`config.mk`:
```
export PLATFORM = ihp-sg13g2
export DESIGN_NAME = button_ctrl_fsm_flat
export DESIGN_NICKNAME = d
export VERILOG_FILES = /design/src/rtl/button_ctrl_pkg.sv /design/src/rtl/button_ctrl_fsm_if.sv /design/src/rtl/button_debounce.sv /design/src/rtl/button_ctrl_fsm.sv /design/src/flat_wrapper.sv
export SDC_FILE = /design/constraint.sdc
export NUM_CORES = 1
export LEC_CHECK = 0
export ABC_AREA = 1
export BUFFER_PORTS_ARGS = -buffer_cell sg13g2_buf_4
export CORE_MARGIN = 20
export CORE_UTILIZATION = 55
export DETAILED_ROUTE_END_ITERATION = 10
export HOLD_SLACK_MARGIN = 0.15
export PLACE_DENSITY = 0.79
export SYNTH_ARGS = -nofsm -noshare
export SYNTH_HDL_FRONTEND = slang
export SYNTH_SLANG_ARGS = --single-unit
```
`constraint.sdc`:
```
create_clock -name clk -period 1.1 [get_ports clk]
set_clock_uncertainty 0.15 [all_clocks]
set_input_delay 0.165 -clock clk [delete_from_list [all_inputs] [get_ports clk]]
set_output_delay 0.165 -clock clk [all_outputs]
set_load 0.05 [all_outputs]
```
`src/rtl/button_ctrl_pkg.sv`:
```
// rtl/button_ctrl_pkg.sv - shared types and button indices for the front-panel controller
package button_ctrl_pkg;

  typedef enum logic [1:0] {
    STOPPED  = 2'd0,
    RUNNING  = 2'd1,
    STEPPING = 2'd2,
    HALTED   = 2'd3
  } state_t;

  localparam int BTN_START_STOP = 0;
  localparam int BTN_STEP       = 1;
  localparam int BTN_MODE       = 2;

endpackage

```
`src/rtl/button_ctrl_fsm_if.sv`:
```
// rtl/button_ctrl_fsm_if.sv - board buttons/LEDs and CPU run/step handshake bundle
interface button_ctrl_fsm_if #(
  parameter int N_BUTTONS = 5,
  parameter int N_MODES   = 4
);

  logic [N_BUTTONS-1:0] button;
  logic                 halt;
  logic                 step_ack;
  logic                 run_en;
  logic                 step_req;
  logic [N_MODES-1:0]   mode;
  logic [N_BUTTONS-1:0] btn_press;
  logic                 led_start_stop;
  logic                 led_step;
  logic [N_MODES-1:0]   led_run;

  // Controller side: consumes buttons and CPU status, drives run control and LEDs
  modport master (
    input  button, halt, step_ack,
    output run_en, step_req, mode, btn_press, led_start_stop, led_step, led_run
  );

  // Board/CPU side
  modport slave (
    output button, halt, step_ack,
    input  run_en, step_req, mode, btn_press, led_start_stop, led_step, led_run
  );

endinterface

```
`src/rtl/button_debounce.sv`:
```
// rtl/button_debounce.sv - synchroniser, counter debouncer and press-pulse generator for one button
module button_debounce #(
  parameter int SYNC_STAGES = 2,
  parameter int DEB_W       = 4
) (
  input  logic clk,
  input  logic reset,
  input  logic raw,
  output logic level,
  output logic press
);

  logic [SYNC_STAGES-1:0] sync_q;
  logic                   stable_q;
  logic [DEB_W-1:0]       cnt_q;
  logic                   press_q;
  logic                   s;

  assign s = sync_q[SYNC_STAGES-1];

  // Synchronise the raw input, then accept a new level only after it holds for 2^DEB_W cycles
  always_ff @(posedge clk) begin
    if (reset) begin
      sync_q   <= '0;
      stable_q <= 1'b0;
      cnt_q    <= '0;
      press_q  <= 1'b0;
    end else begin
      sync_q  <= {sync_q[SYNC_STAGES-2:0], raw};
      press_q <= 1'b0;
      if (s == stable_q) begin
        cnt_q <= '0;
      end else if (cnt_q != {DEB_W{1'b1}}) begin
        cnt_q <= cnt_q + DEB_W'(1);
      end else begin
        stable_q <= s;
        cnt_q    <= '0;
        // Only the 0->1 transition of the debounced level is a press
        press_q  <= s;
      end
    end
  end

  assign level = stable_q;
  assign press = press_q;

endmodule

```
`src/rtl/button_ctrl_fsm.sv`:
```
// rtl/button_ctrl_fsm.sv - front-panel run/stop/step/halt controller with one-hot run-mode selector
module button_ctrl_fsm
  import button_ctrl_pkg::*;
#(
  parameter int N_BUTTONS   = 5,
  parameter int DEB_W       = 4,
  parameter int SYNC_STAGES = 2,
  parameter int N_MODES     = 4
) (
  input  logic                clk,
  input  logic                reset,
  button_ctrl_fsm_if.master   bus
);

  logic [N_BUTTONS-1:0] press;
  logic [N_BUTTONS-1:0] level_unused;

  state_t             state_q, state_d;
  logic               run_en_q;
  logic               step_req_q;
  logic [N_MODES-1:0] mode_q;
  logic               mode_ok;

  for (genvar i = 0; i < N_BUTTONS; i++) begin : g_btn
    button_debounce #(
      .SYNC_STAGES(SYNC_STAGES),
      .DEB_W      (DEB_W)
    ) u_deb (
      .clk  (clk),
      .reset(reset),
      .raw  (bus.button[i]),
      .level(level_unused[i]),
      .press(press[i])
    );
  end

  // Next-state decode: halt outranks presses, start/stop outranks step
  always_comb begin
    state_d = state_q;
    case (state_q)
      STOPPED: begin
        if (bus.halt)                       state_d = HALTED;
        else if (press[BTN_START_STOP])     state_d = RUNNING;
        else if (press[BTN_STEP])           state_d = STEPPING;
      end
      RUNNING: begin
        if (bus.halt)                       state_d = HALTED;
        else if (press[BTN_START_STOP])     state_d = STOPPED;
      end
      STEPPING: begin
        if (bus.step_ack)                   state_d = bus.halt ? HALTED : STOPPED;
      end
      HALTED: begin
        if (press[BTN_START_STOP])          state_d = STOPPED;
      end
      default:                              state_d = STOPPED;
    endcase
  end

  // Mode may only change while the CPU is not executing
  assign mode_ok = (state_q == STOPPED) || (state_q == HALTED);

  // State register with outputs registered from the next state so they align with it
  always_ff @(posedge clk) begin
    if (reset) begin
      state_q    <= STOPPED;
      run_en_q   <= 1'b0;
      step_req_q <= 1'b0;
      mode_q     <= N_MODES'(1);
    end else begin
      state_q    <= state_d;
      run_en_q   <= (state_d == RUNNING);
      step_req_q <= (state_d == STEPPING);
      if (press[BTN_MODE] && mode_ok) begin
        mode_q <= {mode_q[N_MODES-2:0], mode_q[N_MODES-1]};
      end
    end
  end

  assign bus.run_en         = run_en_q;
  assign bus.led_start_stop = run_en_q;
  assign bus.step_req       = step_req_q;
  assign bus.led_step       = step_req_q;
  assign bus.mode           = mode_q;
  assign bus.led_run        = mode_q;
  assign bus.btn_press      = press;

endmodule

```
`src/flat_wrapper.sv`:
```
// flat-port wrapper written by rule: the top's interface ports become plain ports
module button_ctrl_fsm_flat import button_ctrl_pkg::*;
#(
  parameter int N_BUTTONS   = 5,
  parameter int DEB_W       = 4,
  parameter int SYNC_STAGES = 2,
  parameter int N_MODES     = 4
)
  (clk, reset, bus_button, bus_halt, bus_step_ack, bus_run_en, bus_step_req, bus_mode, bus_btn_press, bus_led_start_stop, bus_led_step, bus_led_run);
  button_ctrl_fsm_if #(.N_BUTTONS(N_BUTTONS), .N_MODES(N_MODES)) bus_i ();
  input  logic clk;
  input  logic reset;
  input wire logic [$bits(bus_i.button)-1:0] bus_button;
  input wire logic [$bits(bus_i.halt)-1:0] bus_halt;
  input wire logic [$bits(bus_i.step_ack)-1:0] bus_step_ack;
  output wire logic [$bits(bus_i.run_en)-1:0] bus_run_en;
  output wire logic [$bits(bus_i.step_req)-1:0] bus_step_req;
  output wire logic [$bits(bus_i.mode)-1:0] bus_mode;
  output wire logic [$bits(bus_i.btn_press)-1:0] bus_btn_press;
  output wire logic [$bits(bus_i.led_start_stop)-1:0] bus_led_start_stop;
  output wire logic [$bits(bus_i.led_step)-1:0] bus_led_step;
  output wire logic [$bits(bus_i.led_run)-1:0] bus_led_run;
  assign bus_i.button = bus_button;
  assign bus_i.halt = bus_halt;
  assign bus_i.step_ack = bus_step_ack;
  assign bus_run_en = bus_i.run_en;
  assign bus_step_req = bus_i.step_req;
  assign bus_mode = bus_i.mode;
  assign bus_btn_press = bus_i.btn_press;
  assign bus_led_start_stop = bus_i.led_start_stop;
  assign bus_led_step = bus_i.led_step;
  assign bus_led_run = bus_i.led_run;
  button_ctrl_fsm #(.N_BUTTONS(N_BUTTONS), .DEB_W(DEB_W), .SYNC_STAGES(SYNC_STAGES), .N_MODES(N_MODES)) u_core (.clk(clk), .reset(reset), .bus(bus_i));
endmodule
```
# After elaboration in Yosys (flattened, before gate mapping)
# Index checks and enable logic that the tools add are counted.
[word_totals]
out_inout_bits = 17
input_bits = 9
mem_bits_rw = 0
reg_bits = 48
latchBits = 0
mem_count = 0
romBits = 0
[op_classes]
n_reduce_logical = 18
shift = 0
magnitude_cmp = 0
n_eq_ne = 15
div_mod_pow = 0
multipliers = 0
bitwise_logic = 10
n_addsub = 5
muxes = 8
[op_table]
columns = ["cell", "n"]
rows = [
  ["OR reduction 3 bit", 10],
  ["adder 4 x 1 -> 4 bit (second input constant)", 5],
  ["!= test 4 bit (second input constant)", 5],
  ["2-to-1 mux 2 bit", 7],
  ["inverter 1 bit", 10],
  ["AND reduction 2 bit", 5],
  ["case mux 2 bit (4 select lines)", 1],
  ["equality test 2 bit (second input constant)", 3],
  ["equality test 1 bit", 5],
  ["equality test 2 x 1 -> 1 bit (second input constant)", 2],
  ["zero test 2 bit", 1],
  ["logical AND 1 bit", 1],
  ["logical OR 1 bit", 1],
]

# Logic depth before layout (Yosys ltp)
# Gate-level depths: netlist of the first run.
[logic_depth]
depth_word = 5
ltp_mapped = 7

# Modules after synthesis
# Synthesis of the first run repeated with hierarchy kept, for this count alone.
[hier_totals]
cells_unflattened = 213
hier_area_um2 = 3748.6
[modules_own_cells]
columns = ["module", "cells_each", "area_each_um2", "instances", "seq_area_each_um2"]
rows = [
  ["button_debounce at u_core.g_btn[0].u_deb ...", 30, 575.2, 4, 391.9],
  ["button_ctrl_fsm", 61, 821.9, 1, 391.9],
  ["button_debounce at u_core.g_btn[1].u_deb", 32, 626.0, 1, 391.9],
]

# Worst setup path before layout of the first run
# OpenSTA, ideal clock, no wires.
[synth_timing]
kind = "reg2out"
from = "reg u_core.mode_q[3], in the netlist u_core.bus.led_run[3]"
to = "out bus_mode[3]"
setup_slack_ns = 0.216
arrival_ns = 0.569
path_stages_with_launch = 2
n_path_buf = 1
cell_sequence = "dfrbpq_1 buf_1"
[synth_rtl]
columns = ["element", "line", "rtl"]
rows = [
  ["start: declaration", "button_ctrl_fsm.sv:21", "logic [N_MODES-1:0] mode_q;"],
  ["start signal: assignment", "button_ctrl_fsm.sv:75", "mode_q <= {mode_q[N_MODES-2:0], mode_q[N_MODES-1]};"],
  ["end: declaration", "flat_wrapper.sv:18", "output wire logic [$bits(bus_i.mode)-1:0] bus_mode;"],
]
# No word-level cell between the ends.

# Worst setup path after layout of the first run
[layout_timing]
from = "in reset"
to = "reg u_core.g_btn[2].u_deb.cnt_q[1]"
[layout_via]
elab_chain_cells = 1
[layout_lines]
columns = ["element", "line", "rtl"]
rows = [
  ["start: declaration", "flat_wrapper.sv:12", "input logic reset;"],
  ["OR reduction 3 bit (no source line)", "n/a", ""],
  ["end signal: assignment", "button_debounce.sv:34", "cnt_q <= cnt_q + DEB_W'(1);"],
  ["end: declaration", "button_debounce.sv:15", "logic [DEB_W-1:0] cnt_q;"],
]
# Every way passes these cells.
# A chain may end at the register's enable or synchronous reset.

==> Implementation_results.wiki, run 1 <==
{| class="wikitable"
! Metric !! Value
|-
| Run status || finished clean
|-
| Leak pwr || 135 nW
|-
| Initial DRT Pass Iterations || 4
|-
| Arrival @ worst endpoint || 1.02 ns
|-
| CTS tree || built
|-
| Ant. Diodes || 0
|-
| End point of the critical path || u_core.g_btn[2].u_deb.cnt_q[1]
|-
| RR Endpoint || u_core.g_btn[4].u_deb.press
|-
| Number of placement rows || 21
|-
| Chip width || 123 um
|-
| Via density per instance || 4.76
|-
| Worst-case headroom to the max-slew limit || between 90% and 100%
|-
| Fin. Hold Viols || 0
|-
| Via count of the first global-routing pass || 1,540
|-
| Post-route clock period utilization || 98.2%
|-
| Routed Antenna Nets || 0
|-
| Global placer's final weighted congestion || 0.512
|-
| Worst hold margin || roughly 0.14 ns
|-
| Register area share after synthesis || 62.6%
|-
| Filler instances || between 200 and 300
|-
| Starting utilization of the core area || 57.7%
|-
| Floorplan Core Area || 6520 um2
|-
| Number of max-fanout violations in the final report || 0
|-
| Count of clock tree sinks || 48
|-
| Number of clock buffers inserted by TritonCTS || 9
|-
| Sort of element at the start of the critical path || input port
|-
| Total overflow reported by the global router || 0
|-
| Number of nets in the layout || 321
|-
| Share of the synthesized area in the top cell type || 62.6%
|-
| Min Tclk post-route || 1.08 ns
|-
| Floorplan die area || between 15,000 and 20,000 um2
|-
| Largest cells by area after synthesis || sg13g2_dfrbpq_1, sg13g2_nor2_1, sg13g2_nand2_1
|-
| Violation count after the first detailed-route iteration || 70
|-
| Layout area overhead || 28.3%
|-
| Clk root buf || sg13g2_buf_4
|-
| H-tree levels || 3
|-
| WP data required || approximately 1.0 ns
|-
| Crit path launch || reset
|-
| Register bit count reported by yosys || 48
|-
| Total standard cell area after synthesis || 3760 um2
|-
| Leading cell types in the layout, fill and taps excluded || sg13g2_dfrbpq_1, sg13g2_tiehi, sg13g2_nor2_1, sg13g2_buf_4, sg13g2_nand2_1
|-
| Synth Area per Inst || ~17 um2
|-
| Maximum clock insertion buffer count || 2
|-
| Max VDD drop || around 3600 uV
|-
| Worst r2r path cells || 3
|-
| Largest net degree at the start of global routing || 9
|-
| Power density normalized to cell area || between 600 and 700 nW/um2
|-
| Worst Setup Path Type || in2reg
|-
| Worst setup EP type || flop
|-
| WL/cell || 16.4 um
|-
| Worst r2r src || u_core.g_btn[4].u_deb.sync_q[1]
|-
| Achievable frequency || around 900 MHz
|-
| Max Cap Violations || 0
|-
| Top cell type by total area after synthesis || sg13g2_dfrbpq_1
|-
| Chip height || 123 um
|-
| Count of port buffers added during placement || 25
|-
| Unrepaired setup endpoints after global routing || false
|-
| Residual DRC count || 0
|-
| Initial antenna violation count || 0
|-
| Count of different cell masters after synthesis || 20
|-
| Routed WL || slightly above 5000 um
|-
| Slew Limit Fails || 0
|-
| Final setup vio count || 0
|-
| Class of the worst hold path || reg2reg
|-
| Slew @ Worst Pin || 0.205 ns
|-
| Fraction of layout cells with a size suffix above 1 || 14.5%
|-
| PnR Total Power || 3.24 mW
|-
| Total number of yosys warnings || 1
|-
| Global-route wire length before repair || 8700 um
|-
| Number of vias after detailed routing || 1,476
|-
| Cell count after synthesis || 221
|-
| Worst reg-to-reg setup slack || 0.07 ns
|-
| Tapcells inserted || 0
|-
| Clock edge transition at the registers on the reported setup and hold paths || 0.04 ns
|-
| TNS Setup || 0 ns
|-
| Num ports || 26
|-
| Overall fraction of global-route tracks in use || 5.15%
|-
| Total half-perimeter wirelength after legalization and detailed placement || around 3700 um
|-
| Clock Latency Late Sink || 0.22 ns
|-
| Maximum fanout along the worst path || 8
|}
cell usage after synthesis:
master	number
sg13g2_nor2b_1	15
sg13g2_xor2_1	1
sg13g2_nand3b_1	3
sg13g2_nor3_1	10
sg13g2_nand2_2	1
sg13g2_a21oi_1	8
sg13g2_nor2_2	3
sg13g2_inv_1	23
sg13g2_buf_2	2
sg13g2_o21ai_1	3
sg13g2_nand4_1	5
sg13g2_dfrbpq_1	48
sg13g2_buf_1	12
sg13g2_inv_2	1
sg13g2_nand2_1	34
sg13g2_tiehi	1
sg13g2_nor2_1	37
sg13g2_xnor2_1	6
sg13g2_nand3_1	3
sg13g2_nor4_1	5
per-layer routing:
layer   track usage (%)  vias up  wire length, um  share of wire [%]
Metal5                0        -                0                  0
Metal4                0        0              132                2.6
Metal3             7.92       16             2130                 42
Metal2             13.3      606             2820                 55
Metal1                -      854                -                  -
flip-flops by register name, indices dropped and copies added, names as in the netlist:
| register | count |
|---|---|
| u_core.bus.led_start_stop | 1 |
| u_core.bus.led_step | 1 |
| u_core.g_btn.u_deb.sync_q | 10 |
| u_core.bus.led_run | 4 |
| u_core.g_btn.u_deb.level | 5 |
| u_core.g_btn.u_deb.cnt_q | 20 |
| u_core.state_q | 2 |
| u_core.g_btn.u_deb.press | 5 |
timing repair:
| action | CTS | global route |
|---|---|---|
| hold endpoints to repair | 35 | 0 |
| setup buffers | 0 | 0 |
| endpoints found under the setup margin | 0 | 6 |
| hold buffers | 17 | 0 |
| resized for setup | 0 | 5 |
worst min-delay path by stage:
stage / from / to / slack [ns] / cells after the start
floorplan: u_core.g_btn[0].u_deb.sync_q[0] / u_core.g_btn[0].u_deb.sync_q[1] / 0.1 / 1
global placement: u_core.g_btn[3].u_deb.sync_q[0] / u_core.g_btn[3].u_deb.sync_q[1] / 0.1 / 1
detailed placement: u_core.g_btn[3].u_deb.sync_q[0] / u_core.g_btn[3].u_deb.sync_q[1] / 0.1 / 1
CTS: u_core.g_btn[2].u_deb.cnt_q[0] / u_core.g_btn[2].u_deb.cnt_q[0] / 0.15 / 1
global route: u_core.g_btn[4].u_deb.level / u_core.g_btn[4].u_deb.press / 0.16 / 1
finish: u_core.g_btn[2].u_deb.cnt_q[0] / u_core.g_btn[2].u_deb.cnt_q[0] / 0.14 / 1
where the power goes:
group	internal, mW	switching (mW)	total (mW)
clock network	0.300	0.340	0.640
registers	2.39	0.0192	2.41
logic	0.0907	0.101	0.192
stage by stage:
step                area, um2  worst slack (ns)  instances  util (%)
global route             4820          0.000754        310      74.0
CTS                      4800            0.0446        310      73.7
global placement         4390             0.143        284      67.4
floorplan                4100             0.216        268         -
detailed placement       4390             0.137        284      67.4
finish                   4820            0.0199        310      74.0
critical path, cell delays in order:
cell,delay (ns)
sg13g2_dlygate4sd3_1,0.37
sg13g2_buf_4,0.10
sg13g2_buf_1,0.11
sg13g2_nor2_1,0.10
sg13g2_nand2_1,0.10
sg13g2_nor3_1,0.09
cell type report:
class / instances / area (um2) / share of cell area (%)
Sequential cell: 48 / 2350 / 48.8
Tie cell: 48 / 348 / 7.23
Timing Repair Buffer: 47 / 679 / 14.1
Inverter: 24 / 132 / 2.75
Multi-Input combinational cell: 134 / 1180 / 24.5
Clock buffer: 9 / 131 / 2.71
kinds of logic after synthesis:
kind of cell | synth area share, %
and+or+nand+nor | 25.5
DFF | 62.6
buffers and inverters | 6.33
AOI/OAI and AO/OA | 2.66
xor gates and xnor gates | 2.70
other | 0.193
Power figures use the tool's default switching activity.
==> inputs of run 2 (changes only) <==
--- a/config.mk
+++ b/config.mk
@@ -11,7 +11,7 @@
 export CORE_UTILIZATION = 55
 export DETAILED_ROUTE_END_ITERATION = 10
 export HOLD_SLACK_MARGIN = 0.15
-export PLACE_DENSITY = 0.79
+export PLACE_DENSITY = 0.89
 export SYNTH_ARGS = -nofsm -noshare
 export SYNTH_HDL_FRONTEND = slang
 export SYNTH_SLANG_ARGS = --single-unit
==> run 2 against run 1 <==
Against the previous run: the flow now finishes with violations (negative hold slack); power increased by 0.15%; fmax decreased by 1.1%; count of clock-buffer cells in the layout unchanged; global-route usage increased by 0.27 points; critical path depth decreased by 2; cell count increased by 2.6%; utilization increased by 1.7 points; sequential power about the same; non-clock buffer count increased by 8; routed wire length increased by 7.6%; critical path type unchanged.
==> Implementation_results.wiki, run 2 (synthesized netlist as in run 1, its figures left out) <==
{| class="wikitable"
! Metric !! Value
|-
| H-tree levels || 3 (unchanged)
|-
| Count of buffering cells on the critical path with inverters included || 3 (unchanged)
|-
| Final setup vio count || 0 (unchanged)
|-
| Clk root buf || sg13g2_buf_4
|-
| Cell occurring most often along the worst timing path || sg13g2_dlygate4sd3_1
|-
| Slew Limit Fails || 0 (unchanged)
|-
| Worst hold margin || -0.0525 ns (-0.196 ns)
|-
| Global-route wire length before repair || 9280 um (+6.6%)
|-
| Worst setup EP type || flop
|-
| CTS tree || built
|-
| Layout area overhead || 31.2%
|-
| Leading cell type in the layout, fill and taps excluded || sg13g2_tiehi
|-
| Routed Antenna Nets || 0 (unchanged)
|-
| Total half-perimeter wirelength after legalization and detailed placement || 3820 um (+2.6%)
|-
| Arrival @ worst endpoint || 1.05 ns (+0.03 ns)
|-
| Sort of element at the start of the critical path || input port
|-
| Largest net degree at the start of global routing || 9 (unchanged)
|-
| Via count of the first global-routing pass || 1,618 (+5.1%)
|-
| Unrepaired setup endpoints after global routing || false
|-
| Power density normalized to cell area || 659 nW/um2 (-2.1%)
|-
| Worst reg-to-reg setup slack || 0.05 ns (-0.02 ns)
|-
| Chip width || 123 um (unchanged)
|-
| Initial DRT Pass Iterations || 4 (unchanged)
|-
| Clock Latency Late Sink || 0.22 ns (about the same)
|-
| Num ports || 26 (unchanged)
|-
| Class of the worst hold path || in2reg
|-
| Hold depth || 2 (+1)
|-
| Biggest register || u_core.g_btn.u_deb.cnt_q
|-
| Destination of the worst hold path || u_core.g_btn[2].u_deb.level
|-
| Area used by sequential logic in the layout || 2350 um2 (about the same)
|-
| Post-CTS repair timing setup buffer count || 0 (unchanged)
|-
| Run status || finished, violations left
|-
| Crit-path leading delay family || buffers and inverters
|-
| Number of placement rows || 21 (unchanged)
|-
| Slew @ Worst Pin || 0.208 ns (+0.00275 ns)
|-
| TNS Setup || 0 ns (unchanged)
|-
| Achievable frequency || 915 MHz (-1.1%)
|-
| RR Endpoint || u_core.g_btn[3].u_deb.press
|-
| Number of nets in the layout || 329 (+2.5%)
|-
| Maximum clock insertion buffer count || 2 (unchanged)
|-
| Chip height || 123 um (unchanged)
|-
| Portion of total power attributed to sequential cells || 74.2% (about the same)
|-
| Max Cap Violations || 0 (unchanged)
|-
| Crit-path cells || dlygate4sd3_1, buf_4, nor2b_1, dlygate4sd3_1
|-
| Crit path launch || bus_button[3]
|-
| Fraction of layout cells with a size suffix above 1 || 12.9% (-1.6 points)
|-
| Global placer's final weighted congestion || 0.513 (+0.23%)
|-
| Largest stage delay on the critical path || 0.37 ns (about the same)
|-
| Cell type of the slowest stage on the worst timing path || sg13g2_dlygate4sd3_1
|-
| Floorplan die area || 15,000 um2 (unchanged)
|-
| Count of port buffers added during placement || 25 (unchanged)
|-
| Clock edge transition at the registers on the reported setup and hold paths || 0.04 ns (about the same)
|-
| Worst Setup Path Type || in2reg
|-
| Leak pwr || 134 nW (-1.2%)
|-
| Proportion of power drawn by combinational gates || 6.3% (+0.4 points)
|-
| Leading cell types in the layout, fill and taps excluded || sg13g2_tiehi, sg13g2_dfrbpq_1, sg13g2_nor2_1, sg13g2_buf_4, sg13g2_nand2_1
|-
| Worst r2r path cells || 2 (-1)
|-
| Worst-case headroom to the max-slew limit || 91.7% (-0.11 points)
|-
| PnR Total Power || 3.25 mW (+0.15%)
|-
| Ant. Diodes || 0 (unchanged)
|-
| Metal2 wire length || 3100 um (+10%)
|-
| Violation count after the first detailed-route iteration || 55 (-21%)
|-
| Filler instances || 265 (-5.7%)
|-
| Net switching component of the power || 0.453 mW (-1.5%)
|-
| Min Tclk post-route || 1.09 ns (+0.0123 ns)
|-
| Count of clock tree sinks || 48 (unchanged)
|-
| Violations in the final reports || negative hold slack
|-
| Via density per instance || 4.90 (+2.8%)
|-
| Registers with the most flip-flops || u_core.g_btn.u_deb.cnt_q x20, u_core.g_btn.u_deb.sync_q x10
|-
| Tapcells inserted || 0 (unchanged)
|-
| Max VDD drop || 4170 uV (+16%)
|-
| Starting utilization of the core area || 57.7% (unchanged)
|-
| Routed WL || 5470 um (+7.6%)
|-
| Maximum fanout along the worst path || 1 (-7)
|-
| Clk pwr share || 19.4% (-0.3 points)
|-
| Total overflow reported by the global router || 0 (unchanged)
|-
| Post-route clock period utilization || 99.3% (+1.1 points)
|-
| Number of vias after detailed routing || 1,557 (+5.5%)
|-
| Routed wire length on Metal3 || 2250 um (+5.5%)
|-
| Number of clock buffers inserted by TritonCTS || 9 (unchanged)
|-
| Residual DRC count || 0 (unchanged)
|-
| Number of flip-flops under the largest register name || 20 (unchanged)
|-
| Worst min-delay path startpoint || reset
|-
| Multi-input logic area || 1160 um2 (-1.5%)
|-
| Fin. Hold Viols || 3 (+3)
|-
| Sum of Metal4 wire segment lengths after detailed routing || 117 um (-11%)
|-
| Overall fraction of global-route tracks in use || 5.41% (+0.27 points)
|-
| Floorplan Core Area || 6520 um2 (unchanged)
|-
| Switching Share || 14.0% (-0.24 points)
|-
| Internal Dissipation || 2.79 mW (+0.42%)
|-
| Initial antenna violation count || 0 (unchanged)
|-
| WP data required || 1.06 ns (+0.02 ns)
|-
| WL/cell || 17.2 um (+4.8%)
|-
| Number of max-fanout violations in the final report || 0 (unchanged)
|-
| Worst r2r src || u_core.g_btn[3].u_deb.level
|}
run 2: cell types whose count changed in the layout (fill, tap and decap cells not counted), moves of 2 or more:
cell and change:
sg13g2_nand2_1 +3, sg13g2_nor2_1 +2, sg13g2_dlygate4sd3_1 +7, sg13g2_nand2_2 -3
sg13g2_nor2_2 -2
run 2: power groups by stage:
stage               Clock, mW  Combinational (mW)  Sequential [mW]
floorplan                   0              0.0975             2.45
global placement            0               0.151             2.44
detailed placement          0               0.156             2.44
CTS                     0.657               0.204             2.41
global route            0.711               0.226             2.41
finish                  0.631               0.206             2.41
run 2: how the worst max path moves through the flow:
stage	endpoint	depth (start not counted)
after floorplan	bus_mode[3]	1
after global placement	u_core.bus.led_run[2]	5
after detailed placement	u_core.g_btn[0].u_deb.cnt_q[1]	5
after CTS	u_core.g_btn[2].u_deb.sync_q[0]	4
after global routing	u_core.g_btn[3].u_deb.sync_q[0]	4
final	u_core.g_btn[3].u_deb.sync_q[0]	4
run 2: worst reg2reg max path, stage by stage, from the launching register on:
cell,delay (ns)
sg13g2_dfrbpq_1,0.20
sg13g2_dlygate4sd3_1,0.41
sg13g2_nor4_1,0.14
run 2: final cells by class:
class | count | area share, %
Tie cell | 48 | 7.06
Inverter | 24 | 2.69
Multi-Input combinational cell | 134 | 23.5
Clock buffer | 9 | 2.65
Sequential cell | 48 | 47.7
Timing Repair Buffer | 55 | 16.3
run 2: repair_timing:
action,4_1_cts,5_1_grt
hold buffers,26,1
endpoints found under the hold margin,33,14
resized for setup,0,1
endpoints found under the setup margin,0,4
run 2: stage by stage:
| step | std cells | hold slack, ns | setup WS, ns | instance area, um2 | util, % |
|---|---|---|---|---|---|
| finish | 318 | -0.0525 | 0.00755 | 4930 | 75.7 |
| global route | 318 | -0.0720 | 0.0140 | 4930 | 75.7 |
| CTS | 320 | -0.0589 | 0.0253 | 4960 | 76.2 |
| detailed placement | 285 | 0.0995 | 0.142 | 4410 | 67.6 |
| global placement | 285 | 0.0974 | 0.200 | 4410 | 67.6 |
| floorplan | 268 | 0.0964 | 0.216 | 4100 | - |
run 2: routing by layer:
layer	GRT usage [%]	share of wire [%]
Metal2	14.9	57
Metal3	7.69	41
Metal4	0	2.1
Metal5	0	0
